==> src/rtl/dmem_arbiter.sv <==
// Data-memory port arbiter between the core M-stage and an external requester.
// The core normally wins; a starvation counter periodically forces one external access.
module dmem_arbiter #(
  parameter int ADDR_W   = 14,
  parameter int DATA_W   = 32,
  parameter int MAX_WAIT = 4
) (
  input  logic              clk,
  input  logic              reset,
  input  logic              core_req,
  input  logic              core_we,
  input  logic [ADDR_W-1:0] core_addr,
  input  logic [DATA_W-1:0] core_wdata,
  output logic [DATA_W-1:0] core_rdata,
  output logic              core_stall,
  input  logic              ext_req,
  input  logic              ext_we,
  input  logic [ADDR_W-1:0] ext_addr,
  input  logic [DATA_W-1:0] ext_wdata,
  output logic              ext_gnt,
  output logic [DATA_W-1:0] ext_rdata,
  output logic              ext_rvalid,
  output logic              mem_we,
  output logic [ADDR_W-1:0] mem_addr,
  output logic [DATA_W-1:0] mem_wdata,
  input  logic [DATA_W-1:0] mem_rdata
);

  localparam int CNT_W = $clog2(MAX_WAIT + 1);
  localparam logic [CNT_W-1:0] CNT_LAST = CNT_W'(MAX_WAIT - 1);

  localparam logic [0:0] CORE_PRI  = 1'b0;
  localparam logic [0:0] EXT_FORCE = 1'b1;

  logic [0:0]        r_state;
  logic [CNT_W-1:0]  r_wait_cnt;
  logic              r_ext_rvalid;
  logic [DATA_W-1:0] r_ext_rdata;

  logic w_conflict;
  assign w_conflict = core_req & ext_req;

  assign core_rdata = mem_rdata;

  // A read response still in flight is hidden as soon as reset is asserted.
  assign ext_rvalid = r_ext_rvalid & reset;
  assign ext_rdata  = reset ? r_ext_rdata : '0;

  always_comb begin
    // NOTE: every output gets a default first so no path through the block infers a latch.
    mem_we     = 1'b0;
    mem_addr   = core_addr;
    mem_wdata  = core_wdata;
    ext_gnt    = 1'b0;
    core_stall = 1'b0;
    if (!reset) begin
      mem_addr  = '0;
      mem_wdata = '0;
    end else if (r_state == EXT_FORCE) begin
      if (ext_req) begin
        ext_gnt    = 1'b1;
        mem_we     = ext_we;
        mem_addr   = ext_addr;
        mem_wdata  = ext_wdata;
        core_stall = core_req;
      end
    end else if (core_req) begin
      mem_we = core_we;
    end else if (ext_req) begin
      ext_gnt   = 1'b1;
      mem_we    = ext_we;
      mem_addr  = ext_addr;
      mem_wdata = ext_wdata;
    end
  end

  // NOTE: sequential state uses non-blocking assignments so all registers update together.
  always_ff @(posedge clk) begin
    if (!reset) begin
      r_state      <= CORE_PRI;
      r_wait_cnt   <= '0;
      r_ext_rvalid <= 1'b0;
      r_ext_rdata  <= '0;
    end else begin
      r_ext_rvalid <= ext_gnt & ~ext_we;
      if (ext_gnt && !ext_we) begin
        r_ext_rdata <= mem_rdata;
      end

      if (r_state == EXT_FORCE) begin
        r_state    <= CORE_PRI;
        r_wait_cnt <= '0;
      end else if (w_conflict) begin
        if (r_wait_cnt == CNT_LAST) begin
          r_state    <= EXT_FORCE;
          r_wait_cnt <= '0;
        end else begin
          r_wait_cnt <= r_wait_cnt + 1'b1;
        end
      end else begin
        r_wait_cnt <= '0;
      end
    end
  end

endmodule

==> config.mk <==
export PLATFORM = ihp-sg13g2
export DESIGN_NAME = dmem_arbiter
export DESIGN_NICKNAME = d
export VERILOG_FILES = /design/src/rtl/dmem_arbiter.sv
export SDC_FILE = /design/constraint.sdc
export NUM_CORES = 1
export LEC_CHECK = 0
export ABC_AREA = 1
export BUFFER_PORTS_ARGS = -buffer_cell sg13g2_buf_2
export CORE_ASPECT_RATIO = 1.1
export CORE_UTILIZATION = 47
export CTS_CLUSTER_DIAMETER = 60
export CTS_CLUSTER_SIZE = 4
export DETAILED_ROUTE_END_ITERATION = 12
export GPL_ROUTABILITY_DRIVEN = 0
export GPL_TIMING_DRIVEN = 0
export PLACE_DENSITY = 0.89
export RECOVER_POWER = 100
export SYNTH_ARGS = -nofsm -noshare
export SYNTH_HDL_FRONTEND = slang
export SYNTH_SLANG_ARGS = --single-unit
==> constraint.sdc <==
create_clock -name clk -period 1.2 [get_ports clk]
set_input_delay 0.12 -clock clk [delete_from_list [all_inputs] [get_ports clk]]
set_output_delay 0.12 -clock clk [all_outputs]
set_load 0.01 [all_outputs]
==> ihp-sg13g2_excerpts/config.mk <==
# From ihp-sg13g2/config.mk (excerpt)
# A value set with ?= is a default, which the design's own settings replace.
export DONT_USE_CELLS += \
sg13g2_lgcp_1 \
sg13g2_sighold \
sg13g2_slgcp_1 \
sg13g2_dfrbp_2
export IO_PLACER_V ?= Metal2
export IO_PLACER_H ?= Metal3
export MIN_ROUTING_LAYER    ?= Metal2
export MAX_ROUTING_LAYER    ?= Metal5
==> ihp-sg13g2_excerpts/tech.lef <==
# From ihp-sg13g2/lef/sg13g2_tech.lef (excerpt)
LAYER Metal2
  TYPE ROUTING ;
  DIRECTION VERTICAL ;
  PITCH 0.48 ;
  WIDTH 0.20 ;
END Metal2
LAYER Metal3
  TYPE ROUTING ;
  DIRECTION HORIZONTAL ;
  PITCH 0.42 ;
  WIDTH 0.20 ;
END Metal3
LAYER Metal4
  TYPE ROUTING ;
  DIRECTION VERTICAL ;
  PITCH 0.48 ;
  WIDTH 0.20 ;
END Metal4
LAYER Metal5
  TYPE ROUTING ;
  DIRECTION HORIZONTAL ;
  PITCH 0.42 ;
  WIDTH 0.20 ;
END Metal5
# From ihp-sg13g2/lef/sg13g2_stdcell.lef (excerpt)
SITE CoreSite
  CLASS CORE ;
  SIZE 0.48 BY 3.78 ;
END CoreSite
==> ihp-sg13g2_excerpts/setRC.tcl <==
# From ihp-sg13g2/setRC.tcl (excerpt)
# Resistance in kohm and capacitance in pF, per um of wire. Final timing uses extracted values instead.
set_layer_rc -layer Metal2 -resistance 2.53519E-03 -capacitance 1.69121E-04
set_layer_rc -layer Metal3 -resistance 1.54329E-03 -capacitance 1.82832E-04
set_layer_rc -layer Metal4 -resistance 6.31424E-04 -capacitance 1.66454E-04
set_layer_rc -layer Metal5 -resistance 6.84051E-04 -capacitance 8.57431E-05
set_wire_rc -signal -resistance 2.07259E-03 -capacitance 1.73072E-04
set_wire_rc -clock -resistance 2.48603E-03 -capacitance 1.44812E-04
==> ihp-sg13g2_excerpts/cells.lib <==
/* Parts of the Liberty data used for synthesis and timing (excerpt, values as in the source). It
   holds, for a selection of cell families, the type with the most total area after synthesis (run
   1). Some cells of the worst setup path after synthesis (run 1) are included. Delay tables are
   given for some arcs of that path, cut to the rows and columns near its slews and loads. Other
   cells, attributes and tables are omitted. */
/* ihp-sg13g2/lib/sg13g2_stdcell_typ_1p20V_25C.lib */
library (sg13g2_stdcell_typ_1p20V_25C) {
  delay_model : table_lookup;
  capacitive_load_unit (1,pf);
  leakage_power_unit : "1pW";
  time_unit : "1ns";
  voltage_unit : "1V";
  input_threshold_pct_fall : 50;
  input_threshold_pct_rise : 50;
  nom_temperature : 25;
  nom_voltage : 1.2;
  output_threshold_pct_fall : 50;
  output_threshold_pct_rise : 50;
  slew_lower_threshold_pct_fall : 20;
  slew_lower_threshold_pct_rise : 20;
  slew_upper_threshold_pct_fall : 80;
  slew_upper_threshold_pct_rise : 80;
  operating_conditions (sg13g2_stdcell_typ_1p20V_25C) {
    process : 1;
    temperature : 25;
    voltage : 1.2;
  }
  lu_table_template (TIMING_DELAY_7x7ds1) {
    variable_1 : input_net_transition;
    variable_2 : total_output_net_capacitance;
  }
  cell (sg13g2_buf_1) {
    area : 7.2576;
    cell_leakage_power : 110.317;
    pin (X) {
      direction : "output";
      function : "A";
      timing () {
        related_pin : "A";
        timing_sense : positive_unate;
        timing_type : combinational;
        cell_rise (TIMING_DELAY_7x7ds1) {
          index_1 ("0.0186, 0.0966, 0.174");
          index_2 ("0.001, 0.0234, 0.039, 0.0648");
          values ( \
            "0.0497009, 0.115315, 0.158891, 0.230819", \
            "0.0829743, 0.149228, 0.192875, 0.26469", \
            "0.103788, 0.170779, 0.214343, 0.286279" \
          );
        }
      }
    }
    pin (A) {
      direction : "input";
      capacitance : 0.00226339;
    }
  }
  cell (sg13g2_buf_2) {
    area : 9.072;
    pin (X) {
      direction : "output";
      function : "A";
      timing () {
        related_pin : "A";
        timing_sense : positive_unate;
        timing_type : combinational;
        cell_rise (TIMING_DELAY_7x7ds1) {
          index_1 ("0.0186, 0.0966");
          index_2 ("0.001, 0.0468");
          values ( \
            "0.0560683, 0.126202", \
            "0.0935084, 0.164723" \
          );
        }
      }
    }
    pin (A) {
      direction : "input";
      capacitance : 0.00261926;
    }
  }
  cell (sg13g2_dfrbpq_1) {
    area : 48.9888;
    cell_leakage_power : 510.516;
    pin (Q) {
      direction : "output";
      function : "IQ";
      timing () {
        related_pin : "CLK";
        timing_sense : non_unate;
        timing_type : rising_edge;
        cell_fall (TIMING_DELAY_7x7ds1) {
          index_1 ("0.0186, 0.0966, 0.174");
          index_2 ("0.001, 0.0234, 0.039");
          values ( \
            "0.154285, 0.209118, 0.243731", \
            "0.191894, 0.246853, 0.281603", \
            "0.217177, 0.272107, 0.306819" \
          );
        }
      }
    }
    pin (CLK) {
      direction : "input";
      capacitance : 0.00276968;
    }
    pin (D) {
      direction : "input";
      capacitance : 0.00141962;
    }
    pin (RESET_B) {
      direction : "input";
      capacitance : 0.00508666;
    }
    ff (IQ,IQN) {
      clear : "RESET_B'";
      clocked_on : "CLK";
      next_state : "D";
    }
  }
  cell (sg13g2_inv_1) {
    area : 5.4432;
    cell_leakage_power : 63.0032;
    pin (Y) {
      direction : "output";
      function : "!(A)";
      timing () {
        related_pin : "A";
        timing_sense : negative_unate;
        timing_type : combinational;
        cell_fall (TIMING_DELAY_7x7ds1) {
          index_1 ("0.0186, 0.0966");
          index_2 ("0.001, 0.0234");
          values ( \
            "0.0198838, 0.0721482", \
            "0.0396842, 0.11785" \
          );
        }
      }
    }
    pin (A) {
      direction : "input";
      capacitance : 0.00286745;
    }
  }
  cell (sg13g2_nand2_1) {
    area : 7.2576;
    cell_leakage_power : 81.2456;
    pin (Y) {
      direction : "output";
      function : "!(A*B)";
      timing () {
        related_pin : "A";
        timing_sense : negative_unate;
        timing_type : combinational;
        cell_rise (TIMING_DELAY_7x7ds1) {
          index_1 ("0.0186, 0.0966");
          index_2 ("0.001, 0.0234");
          values ( \
            "0.022718, 0.0868603", \
            "0.0437056, 0.129513" \
          );
        }
      }
    }
    pin (A) {
      direction : "input";
      capacitance : 0.00288593;
    }
    pin (B) {
      direction : "input";
      capacitance : 0.00297812;
    }
  }
  cell (sg13g2_nor2_1) {
    area : 7.2576;
    cell_leakage_power : 82.9235;
    pin (Y) {
      direction : "output";
      function : "!(A+B)";
      timing () {
        related_pin : "A";
        timing_sense : negative_unate;
        timing_type : combinational;
        cell_rise (TIMING_DELAY_7x7ds1) {
          index_1 ("0.0186, 0.0966");
          index_2 ("0.001, 0.0234");
          values ( \
            "0.0419479, 0.172917", \
            "0.0656106, 0.20404" \
          );
        }
      }
      timing () {
        related_pin : "B";
        timing_sense : negative_unate;
        timing_type : combinational;
        cell_fall (TIMING_DELAY_7x7ds1) {
          index_1 ("0.0966, 0.174, 0.3294");
          index_2 ("0.001, 0.0234, 0.039");
          values ( \
            "0.0431965, 0.119781, 0.157191", \
            "0.0545436, 0.154157, 0.198188", \
            "0.0688692, 0.205559, 0.262306" \
          );
        }
      }
    }
    pin (A) {
      direction : "input";
      capacitance : 0.00304068;
    }
    pin (B) {
      direction : "input";
      capacitance : 0.00291906;
    }
  }
}
==> The excerpt's cells in the synthesized netlist (run 1) <==
{ "synth_cells_by_type": {"columns": ["lib_cell", "n", "area_um2"], "rows": [
  ["dfrbpq_1", 37, 1812.6],
  ["nor2_1", 97, 704.0],
  ["nand2_1", 70, 508.0],
  ["buf_1", 58, 420.9],
  ["inv_1", 73, 397.4],
  ["buf_2", 4, 36.3],
  ["other types (8)", 150, 1364.4],
  ["total", 489, 5243.6]
]} }

==> Worst setup path after synthesis (run 1), arc by arc <==
OpenSTA, ideal clock, no wires.
{ "synth_launch": {"path_type": "flip-flop to output port", "launch_clock_arrival_ns": 0.0000} }
{ "synth_path_arcs": {"columns": ["lib_cell", "pins", "edges", "in_slew_ns", "fanout", "load_cap_pF", "arc_delay_ns"], "rows": [
  ["dfrbpq_1", "CLK -> Q", "rise -> fall", 0.0000, 2, 0.0059, 0.1573],
  ["nor2_1", "A -> Y", "fall -> rise", 0.0285, 2, 0.0087, 0.0901],
  ["inv_1", "A -> Y", "rise -> fall", 0.0896, 3, 0.0090, 0.0649],
  ["nand2_1", "A -> Y", "fall -> rise", 0.0465, 2, 0.0056, 0.0449],
  ["buf_2", "A -> X", "rise -> rise", 0.0381, 10, 0.0271, 0.1056],
  ["buf_1", "A -> X", "rise -> rise", 0.0662, 10, 0.0299, 0.1543],
  ["nor2_1", "B -> Y", "rise -> fall", 0.1302, 1, 0.0030, 0.0560],
  ["nor3_1", "B -> Y", "fall -> rise", 0.0376, 1, 0.0100, 0.1577]
]} }
{ "synth_path_end": {"arrival_ns": 0.8308, "required_time_ns": 1.0800, "path_slack_ns": 0.2492} }

==> results.ini, run 1 <==
[logic_synthesis]
synth_top_area_share_pct = 34.6
synth_area_mm2 = 0.00524
yosysSeqAreaShare_pct = 34.6
synth_cells = 489
yosys.area.top_type = dfrbpq_1
yosysMostFrequentCell = nor2_1
yosys-top-cells-count = 97 x nor2_1, 73 x inv_1, 70 x nand2_1
synth_area_leaders = dfrbpq_1 35%, nor2_1 13%, nand2_1 9.7%, nor3_1 8.3%, buf_1 8.0%
ys_warn_count = 1
synth_cell_types = 14
ys.flop_type = dfrbpq_1
syn_avg_cell_area_um2 = 10.7
ys_seq_elements = 37

[cells_and_area]
final_nets = 954
drive_gt1_share_pct = 38.4
final_core_util_pct = 84.3
area_growth_pct = 70.8
antenna_cells = 0
fin_cells = 825

[floorplanning]
ioPinCount = 244
core-area_mm2 = 0.0106
n_tap_cell = 0
die_h_um = 146
initial_core_util_pct = 49.4
dieArea_mm2 = 0.0198
die_x_um = 136
placement_rows = 28

[clock_network]
clock_latency_ns = 0.22
cts_buffer_depth = 2
cts_tree = done
clockRootBuffer = buf_4
htree_levels = 3
numCtsBuffers = 9
clkTransAtPathRegs_ns = 0.04
cts.sinks = 37
hold_buffers = 0

[drt]
ant_nets = 0
wl_per_cell_um = 26.3
drc = 0
drt_iter0_drc = 326
drt_pass1_iterations = 5
viasPerCell = 5.19
drt-total-wl_um = 21700
vias = 4283

[setup_path]
cp.required_ns = 1.08
crit_type = register to output port
startpoint_type = register
cp_max_fo = 8
cp.arrival_ns = 1.24
r2r_start = r_state$_SDFF_PP0_
rrSetupSlack_ns = 0.05
startpoint = r_state$_SDFF_PP0_
end_kind = output port

[hold_path]
hp-class = input pin to register
worstHoldStart = mem_rdata[24]

[sta]
max_freq_mhz = 736
slew_headroom_pct = 91.8
rsz0062_at_grt = true
finalCriticalPeriod_ns = 1.36
drv_fanout = 0
fin_skew_ns = 0.00614
fin_crit_sh_pct = 113
hold_violations = 0
finalMaxSlewViolations = 0
finalWorstSetupSlack_ns = -0.159
worstMarginPinSlew_ns = 0.206
setup_viol = 38

[global_route]
first_global_vias = 4013
grt_usage_pct = 12.4
grt_overflow = 0
grt_max_degree = 9
grt_pass1_wl_um = 27600
antenna_found_initial = 0

[power_and_ir_drop]
leakage_nw = 180
power_density_mw_per_mm2 = 349
ir_drop_uv = 6910

[placement]
portBuffers = 242
placed_cells = 798
pre_cts_slack_ns = -0.229
hpwl_um = 15200

[status]
run_status = complete, but fails checks
violations = setup timing

[job]
maxCapViolCount = 0

## critical path, stage by stage (launching register included)
cell      delay [ns]
dfrbpq_2        0.19
nor2_2          0.08
inv_2           0.05
nand2_2         0.04
buf_2           0.08
buf_8           0.10
buf_16          0.08
buf_1           0.08
nor2_1          0.05
nor3_1          0.14
buf_2           0.13
## state kept, by name (all words and copies together), names as in the netlist
signal / cells
r_state: 1
r_ext_rvalid: 1
r_wait_cnt: 3
r_ext_rdata: 32
## through the flow
step	hold WS [ns]	cell area [um2]	total power, mW	TNS (ns)
floorplan	0.232	5500	2.04	0
global placement	0.238	7700	2.36	-0.0436
detailed placement	0.256	7930	2.40	-5.33
CTS	0.141	8490	3.04	-0.486
global route	0.146	8950	3.26	-5.92
finish	0.156	8950	3.13	-2.72
## metal layers
layer,share of wire [%],global-route usage (%),wire [um],up-vias
Metal5,0.032,0,7,-
Metal1,-,-,-,2094
Metal3,43,19.2,9370,287
Metal2,46,31.2,10100,1900
Metal4,10,0.500,2250,2
## area by class of cell
| type | count | area (um2) |
|---|---|---|
| Buffer | 62 | 628 |
| Clock buffer | 9 | 131 |
| Clock inverter | 3 | 16.3 |
| Fill cell | 450 | 1660 |
| Inverter | 73 | 401 |
| Multi-Input combinational cell | 316 | 2880 |
| Sequential cell | 37 | 1810 |
| Tie cell | 37 | 269 |
| Timing Repair Buffer | 288 | 2820 |
## timing repair
item | 4_1_cts | 5_1_grt
pin swaps | 34 | 6
setup buffers | 7 | 10
setup endpoints to repair | 52 | 99
gates resized for setup | 58 | 74
## cells in the final DEF, fill, tap and decap left out
cell type  instances
buf_2            224
buf_1            101
nor2_1            77
inv_1             74
nand2_1           69
tiehi             37
dfrbpq_1          36
nor2b_1           33
nor3_2            32
nand3_1           32
nand2b_1          32
nor2_2            21
buf_8             18
nor3_1            16
buf_4             11
buf_16             5
nand2_2            3
inv_2              2
o21ai_1            1
dfrbpq_2           1
## final timing paths
kind                                       end  cells past startpoint
setup / recovery                 mem_wdata[15]                     10
hold / removal    r_ext_rdata[24]$_SDFFE_PN0P_                      5
setup reg to reg  r_ext_rdata[28]$_SDFFE_PN0P_                      9
hold reg to reg             r_state$_SDFF_PP0_                      1
## report_power, final
group / total [mW] / switching [mW] / internal (mW)
clock network: 0.564 / 0.282 / 0.282
registers: 1.72 / 0.0113 / 1.71
logic: 0.841 / 0.419 / 0.422
## kinds of logic (layout without fill, tap and decap cells)
| logic type | after synthesis | count (layout) | share of synthesized area (%) |
|---|---|---|---|
| simple gates | 315 | 315 | 48.8 |
| buf+inv | 135 | 435 | 16.3 |
| flops | 37 | 37 | 34.6 |
| other cells | 1 | 37 | 0.138 |
| compound gates | 1 | 1 | 0.173 |
Power figures use the tool's default switching activity.
==> run 2: changes to the inputs <==
Settings changed: CORE_UTILIZATION 47 to 44, PLACE_DENSITY 0.89 to 0.84.
Clock period 1.2 ns to 1.5 ns, I/O delays scaled along.
==> run 2 against run 1 <==
The flow now finishes without violations. Sequential power shrank 20%. Power shrank 24%. Design area shrank 8.7%. Clock skew shrank 0.0039 ns. Largest cell class unchanged. Die area grew 5.1%. Clock power shrank 20%. Via count shrank 10%. First-iteration DRC count shrank 29%. Hold slack gained 0.030 ns. Wire length shrank 19%.
==> results.ini, run 2 (synthesized netlist as in run 1, its figures left out) <==
[status]
run_status = finished clean

[drt]
drt-total-wl_um = 17600  ; -19%
vias = 3849  ; -10%
wl_per_cell_um = 21.8  ; -17%
ant_nets = 0  ; unchanged
drt_pass1_iterations = 4  ; -1
viasPerCell = 4.75  ; -8.5%
drc = 0  ; unchanged
drt_iter0_drc = 233  ; -29%

[power_and_ir_drop]
ir_drop_uv = 6560  ; -5.0%
power.switching_uw = 512  ; -28%
leakage_nw = 240  ; +34%
power_mw = 2.37  ; -24%
p_int_mw = 1.86  ; -23%
power_frac_seq_pct = 58.1  ; +3.0 points
switching_share_pct = 21.6  ; -1.2 points
power_density_mw_per_mm2 = 290  ; -17%
pwr-share-clk_pct = 19.1  ; +1.1 points
pwr-share-comb_pct = 22.8  ; -4.1 points

[clock_network]
htree_levels = 3  ; unchanged
cts_setup_buffers = 0  ; -7
cts_buffer_depth = 2  ; unchanged
numCtsBuffers = 9  ; unchanged
cts.sinks = 37  ; unchanged
clockRootBuffer = buf_4
clkTransAtPathRegs_ns = 0.04  ; about the same
clock_latency_ns = 0.22  ; about the same
cts_tree = done

[sta]
slew_headroom_pct = 90.8  ; -0.94 points
fin_crit_sh_pct = 92.5
finalMaxSlewViolations = 0  ; unchanged
tns_ns = 0  ; +2.72 ns
drv_fanout = 0  ; unchanged
fin_skew_ns = 0.00221  ; -0.00393 ns
finalCriticalPeriod_ns = 1.39
max_freq_mhz = 720
hold_violations = 0  ; unchanged
worstMarginPinSlew_ns = 0.230  ; +0.0235 ns
rsz0062_at_grt = false
setup_viol = 0  ; -100%
hold_ws_ns = 0.186  ; +0.0302 ns

[cells_and_area]
layout_commonest_cell = buf_2
final_nets = 939  ; -1.6%
antenna_cells = 0  ; unchanged
largest_reg_flops = 32  ; unchanged
regMostFlops = r_ext_rdata
final_cell_mix = 193 x buf_2, 134 x buf_1, 96 x nor2_1
fin_cells = 810  ; -1.8%
top_regs = r_ext_rdata x32, r_wait_cnt x3
area_growth_pct = 55.8
drive_gt1_share_pct = 28.3  ; -10 points

[setup_path]
end_kind = output port
cp.arrival_ns = 1.24  ; about the same
cp_max_fo = 8  ; unchanged
cp.required_ns = 1.35  ; +0.27 ns
startpoint_type = register
crit_type = register to output port
rrSetupSlack_ns = 0.37  ; +0.32 ns

[placement]
hpwl_um = 14900  ; -2.0%
portBuffers = 242  ; unchanged
placed_cells = 798  ; unchanged

[global_route]
grtUsagemetal2_pct = 27.3  ; -3.9 points
grt.busiest_layer = Metal2
first_global_vias = 3846  ; -4.2%
grt_pass1_wl_um = 26100  ; -5.5%
antenna_found_initial = 0  ; unchanged
grt_use_metal4_pct = 0  ; -0.50 points
grt_overflow = 0  ; unchanged
metal3_usage_pct = 18.7  ; -0.53 points
grt_max_degree = 9  ; unchanged
grt_usage_pct = 11.2  ; -1.2 points

[floorplanning]
dieArea_mm2 = 0.0208  ; +5.1%
core-area_mm2 = 0.0114  ; +7.0%
die_x_um = 139  ; +2.5%
die_h_um = 149  ; +2.5%
n_tap_cell = 0  ; unchanged
initial_core_util_pct = 46.1  ; -3.2 points
ioPinCount = 244  ; unchanged
placement_rows = 29  ; +3.6%

[hold_path]
hp-class = input pin to register

[job]
maxCapViolCount = 0  ; unchanged

-- run 2: layout make-up --
class	instances	area [um2]
plain buffers	62	464
clock buffers	9	131
clock inverters	3	16.3
fillers	631	3190
inverters	73	401
multi-input cells	316	2670
flip-flops and latches	37	1810
tie cells	37	269
repair buffers	273	2410
-- run 2: worst max-delay path, cell delays in order (launching register included) --
cell	delay, ns
dfrbpq_1	0.19
nor2_2	0.08
inv_2	0.05
nand2_1	0.05
buf_2	0.10
buf_8	0.08
buf_2	0.09
buf_8	0.09
nor2_1	0.05
nor3_2	0.10
buf_1	0.14
-- run 2: final timing paths --
check | startpoint | end | cells past startpoint
setup / recovery | r_state$_SDFF_PP0_ | mem_wdata[21] | 10
hold / removal | mem_rdata[20] | r_ext_rdata[20]$_SDFFE_PN0P_ | 5
setup reg to reg | r_state$_SDFF_PP0_ | r_ext_rdata[9]$_SDFFE_PN0P_ | 7
hold reg to reg | r_wait_cnt[2]$_SDFF_PP0_ | r_state$_SDFF_PP0_ | 1
-- run 2: power by group through the flow --
stage / Clock (mW) / Sequential (mW) / Combinational, mW
floorplan: 0 / 1.39 / 0.242
global placement: 0 / 1.39 / 0.497
detailed placement: 0 / 1.39 / 0.525
CTS: 0.470 / 1.38 / 0.536
global route: 0.512 / 1.38 / 0.594
finish: 0.454 / 1.38 / 0.541
-- run 2: timing repair --
item,in CTS,in global routing
hold endpoints to repair,0,0
hold buffers,0,0
cloned,0,0
resized for setup,18,25
pin swaps,0,2
endpoints found under the setup margin,33,35
-- run 2: routing by layer --
layer / wire (um) / vias up / share of wire [%]
Metal3: 8450 / 86 / 48
Metal5: 0 / - / 0
Metal4: 558 / 0 / 3.2
Metal2: 8620 / 1707 / 49
Metal1: - / 2056 / -
-- run 2: per-stage QoR --
stage | setup slack (ns) | area (um2) | util, %
final | 0.112 | 8170 | 71.9
after global routing | 0.0108 | 8170 | 71.9
after CTS | 0.0000310 | 8140 | 71.6
after detailed placement | -0.0372 | 7930 | 69.7
after global placement | 0.206 | 7700 | 67.8
after floorplan | 0.510 | 5500 | -
==> run 3: changes to the inputs <==
Settings changed: MAX_ROUTING_LAYER set to Metal4.
==> run 3 against run 2 <==
Design area unchanged. Combinational power barely moved. Setup slack improved by 0.0019 ns. Core utilization stayed put. First-iteration DRC count grew 3.4%. Final cell count unchanged. Via count about the same. Sequential power hardly changed. Critical path type unchanged. Highest routed layer unchanged. Critical path depth unchanged. Largest power group unchanged. Hold slack got worse by 0.0010 ns.
==> results.ini, run 3 (synthesized netlist as in run 1, its figures left out) <==
[status]
run_status = finished clean

[placement]
place_area_mm2 = 0.00793  ; unchanged
hpwl_um = 14900  ; unchanged
portBuffers = 242  ; unchanged

[power_and_ir_drop]
ir_drop_uv = 6560  ; about the same
leakage_nw = 240  ; unchanged
power_mw = 2.38  ; about the same
power_density_mw_per_mm2 = 291  ; about the same

[sta]
setup_viol = 0  ; unchanged
tns_ns = 0  ; unchanged
fin_crit_sh_pct = 92.4  ; -0.13 points
slew_headroom_pct = 91.0  ; +0.20 points
rsz0062_at_grt = false
max_freq_mhz = 721  ; +0.14%
hold_violations = 0  ; unchanged
finalMaxSlewViolations = 0  ; unchanged
worstMarginPinSlew_ns = 0.225  ; -0.00493 ns
finalCriticalPeriod_ns = 1.39  ; -0.00193 ns
drv_fanout = 0  ; unchanged
fin_skew_ns = 0.00240  ; +0.000196 ns
hold_ws_ns = 0.185  ; -0.00101 ns

[clock_network]
clock_latency_ns = 0.22  ; about the same
clockRootBuffer = buf_4
cts.sinks = 37  ; unchanged
hold_buffers = 0  ; unchanged
cts_tree = done
cts_buffer_depth = 2  ; unchanged
clkTransAtPathRegs_ns = 0.04  ; about the same
numCtsBuffers = 9  ; unchanged
cts_setup_buffers = 0  ; unchanged
htree_levels = 3  ; unchanged

[cells_and_area]
layout_commonest_cell = buf_2
drive_gt1_share_pct = 28.3  ; unchanged
top_regs = r_ext_rdata x32, r_wait_cnt x3
final_nets = 939  ; unchanged
antenna_cells = 0  ; unchanged
regMostFlops = r_ext_rdata
largest_reg_flops = 32  ; unchanged
final_area_mm2 = 0.00817  ; unchanged
final_cell_mix = 193 x buf_2, 134 x buf_1, 96 x nor2_1
area_growth_pct = 55.8  ; unchanged

[drt]
vias = 3852  ; +0.078%
drt_pass1_iterations = 5  ; +1
drt_iter0_drc = 241  ; +3.4%
viasPerCell = 4.76  ; about the same
ant_nets = 0  ; unchanged
wl_per_cell_um = 21.8  ; about the same
drt-total-wl_um = 17600  ; about the same
drc = 0  ; unchanged

[setup_path]
crit_type = register to output port
rr_worst_depth = 7  ; unchanged
cp_max_fo = 8  ; unchanged
cp.required_ns = 1.35  ; about the same
end_kind = output port
cp.arrival_ns = 1.24  ; about the same
startpoint_type = register

[global_route]
grt_overflow = 0  ; unchanged
grt_max_degree = 9  ; unchanged
grt_pass1_wl_um = 26200  ; +0.28%
antenna_found_initial = 0  ; unchanged
first_global_vias = 3864  ; +0.47%
grt_usage_pct = 15.7  ; +4.5 points

[floorplanning]
placement_rows = 29  ; unchanged
ioPinCount = 244  ; unchanged
dieArea_mm2 = 0.0208  ; unchanged
die_x_um = 139  ; unchanged
initial_core_util_pct = 46.1  ; unchanged
die_h_um = 149  ; unchanged
n_tap_cell = 0  ; unchanged
core-area_mm2 = 0.0114  ; unchanged

[job]
maxCapViolCount = 0  ; unchanged

[hold_path]
hp-class = input pin to register
hold_depth = 5  ; unchanged

[run 3: layout make-up]
type	count	area [um2]
tie cells	37	269
plain buffers	62	464
flip-flops and latches	37	1810
repair buffers	273	2410
fillers	631	3190
clock buffers	9	131
multi-input cells	316	2670
inverters	73	401
clock inverters	3	16.3
[run 3: final timing paths]
path	to	startpoint	slack, ns
setup / recovery	mem_addr[10]	r_state$_SDFF_PP0_	0.11
hold / removal	r_ext_rdata[20]$_SDFFE_PN0P_	mem_rdata[20]	0.18
setup reg to reg	r_ext_rdata[9]$_SDFFE_PN0P_	r_state$_SDFF_PP0_	0.37
hold reg to reg	r_state$_SDFF_PP0_	r_wait_cnt[2]$_SDFF_PP0_	0.26
[run 3: per-stage QoR]
stage	setup WS, ns	std cells	util, %
2_1_floorplan	0.510	525	-
3_3_place_gp	0.206	767	67.8
5_1_grt	0.00925	810	71.9
6_report	0.114	810	71.9
3_5_place_dp	-0.0372	798	69.7
4_1_cts	0.0000310	810	71.6
[run 3: power by group]
group | internal [mW] | switching [mW] | total [mW]
combinational | 0.266 | 0.276 | 0.542
clock | 0.226 | 0.229 | 0.455
sequential | 1.37 | 0.00877 | 1.38
total | 1.86 | 0.514 | 2.38
[run 3: worst max-delay path, cell delays in order (launching register included)]
cell and delay (ns):
dfrbpq_1 0.19, nor2_2 0.08, inv_2 0.05, nand2_1 0.05, buf_2 0.10, buf_8 0.08
buf_2 0.08, buf_4 0.11, nor2_1 0.04, nor3_1 0.11, buf_1 0.12
[run 3: repair_timing]
item / 4_1_cts / 5_1_grt
setup endpoints to repair: 33 / 35
pin swaps: 0 / 2
resized for setup: 18 / 25
[run 3: metal layers]
| metal | up-vias | wire (um) | global-route usage (%) | part of all wire (%) |
|---|---|---|---|---|
| Metal2 | 1705 | 8690 | 27.4 | 49 |
| Metal4 | 0 | 519 | 0 | 2.9 |
| Metal1 | 2056 | - | - | - |
| Metal5 | - | 0 | - | 0 |
| Metal3 | 91 | 8430 | 18.6 | 48 |
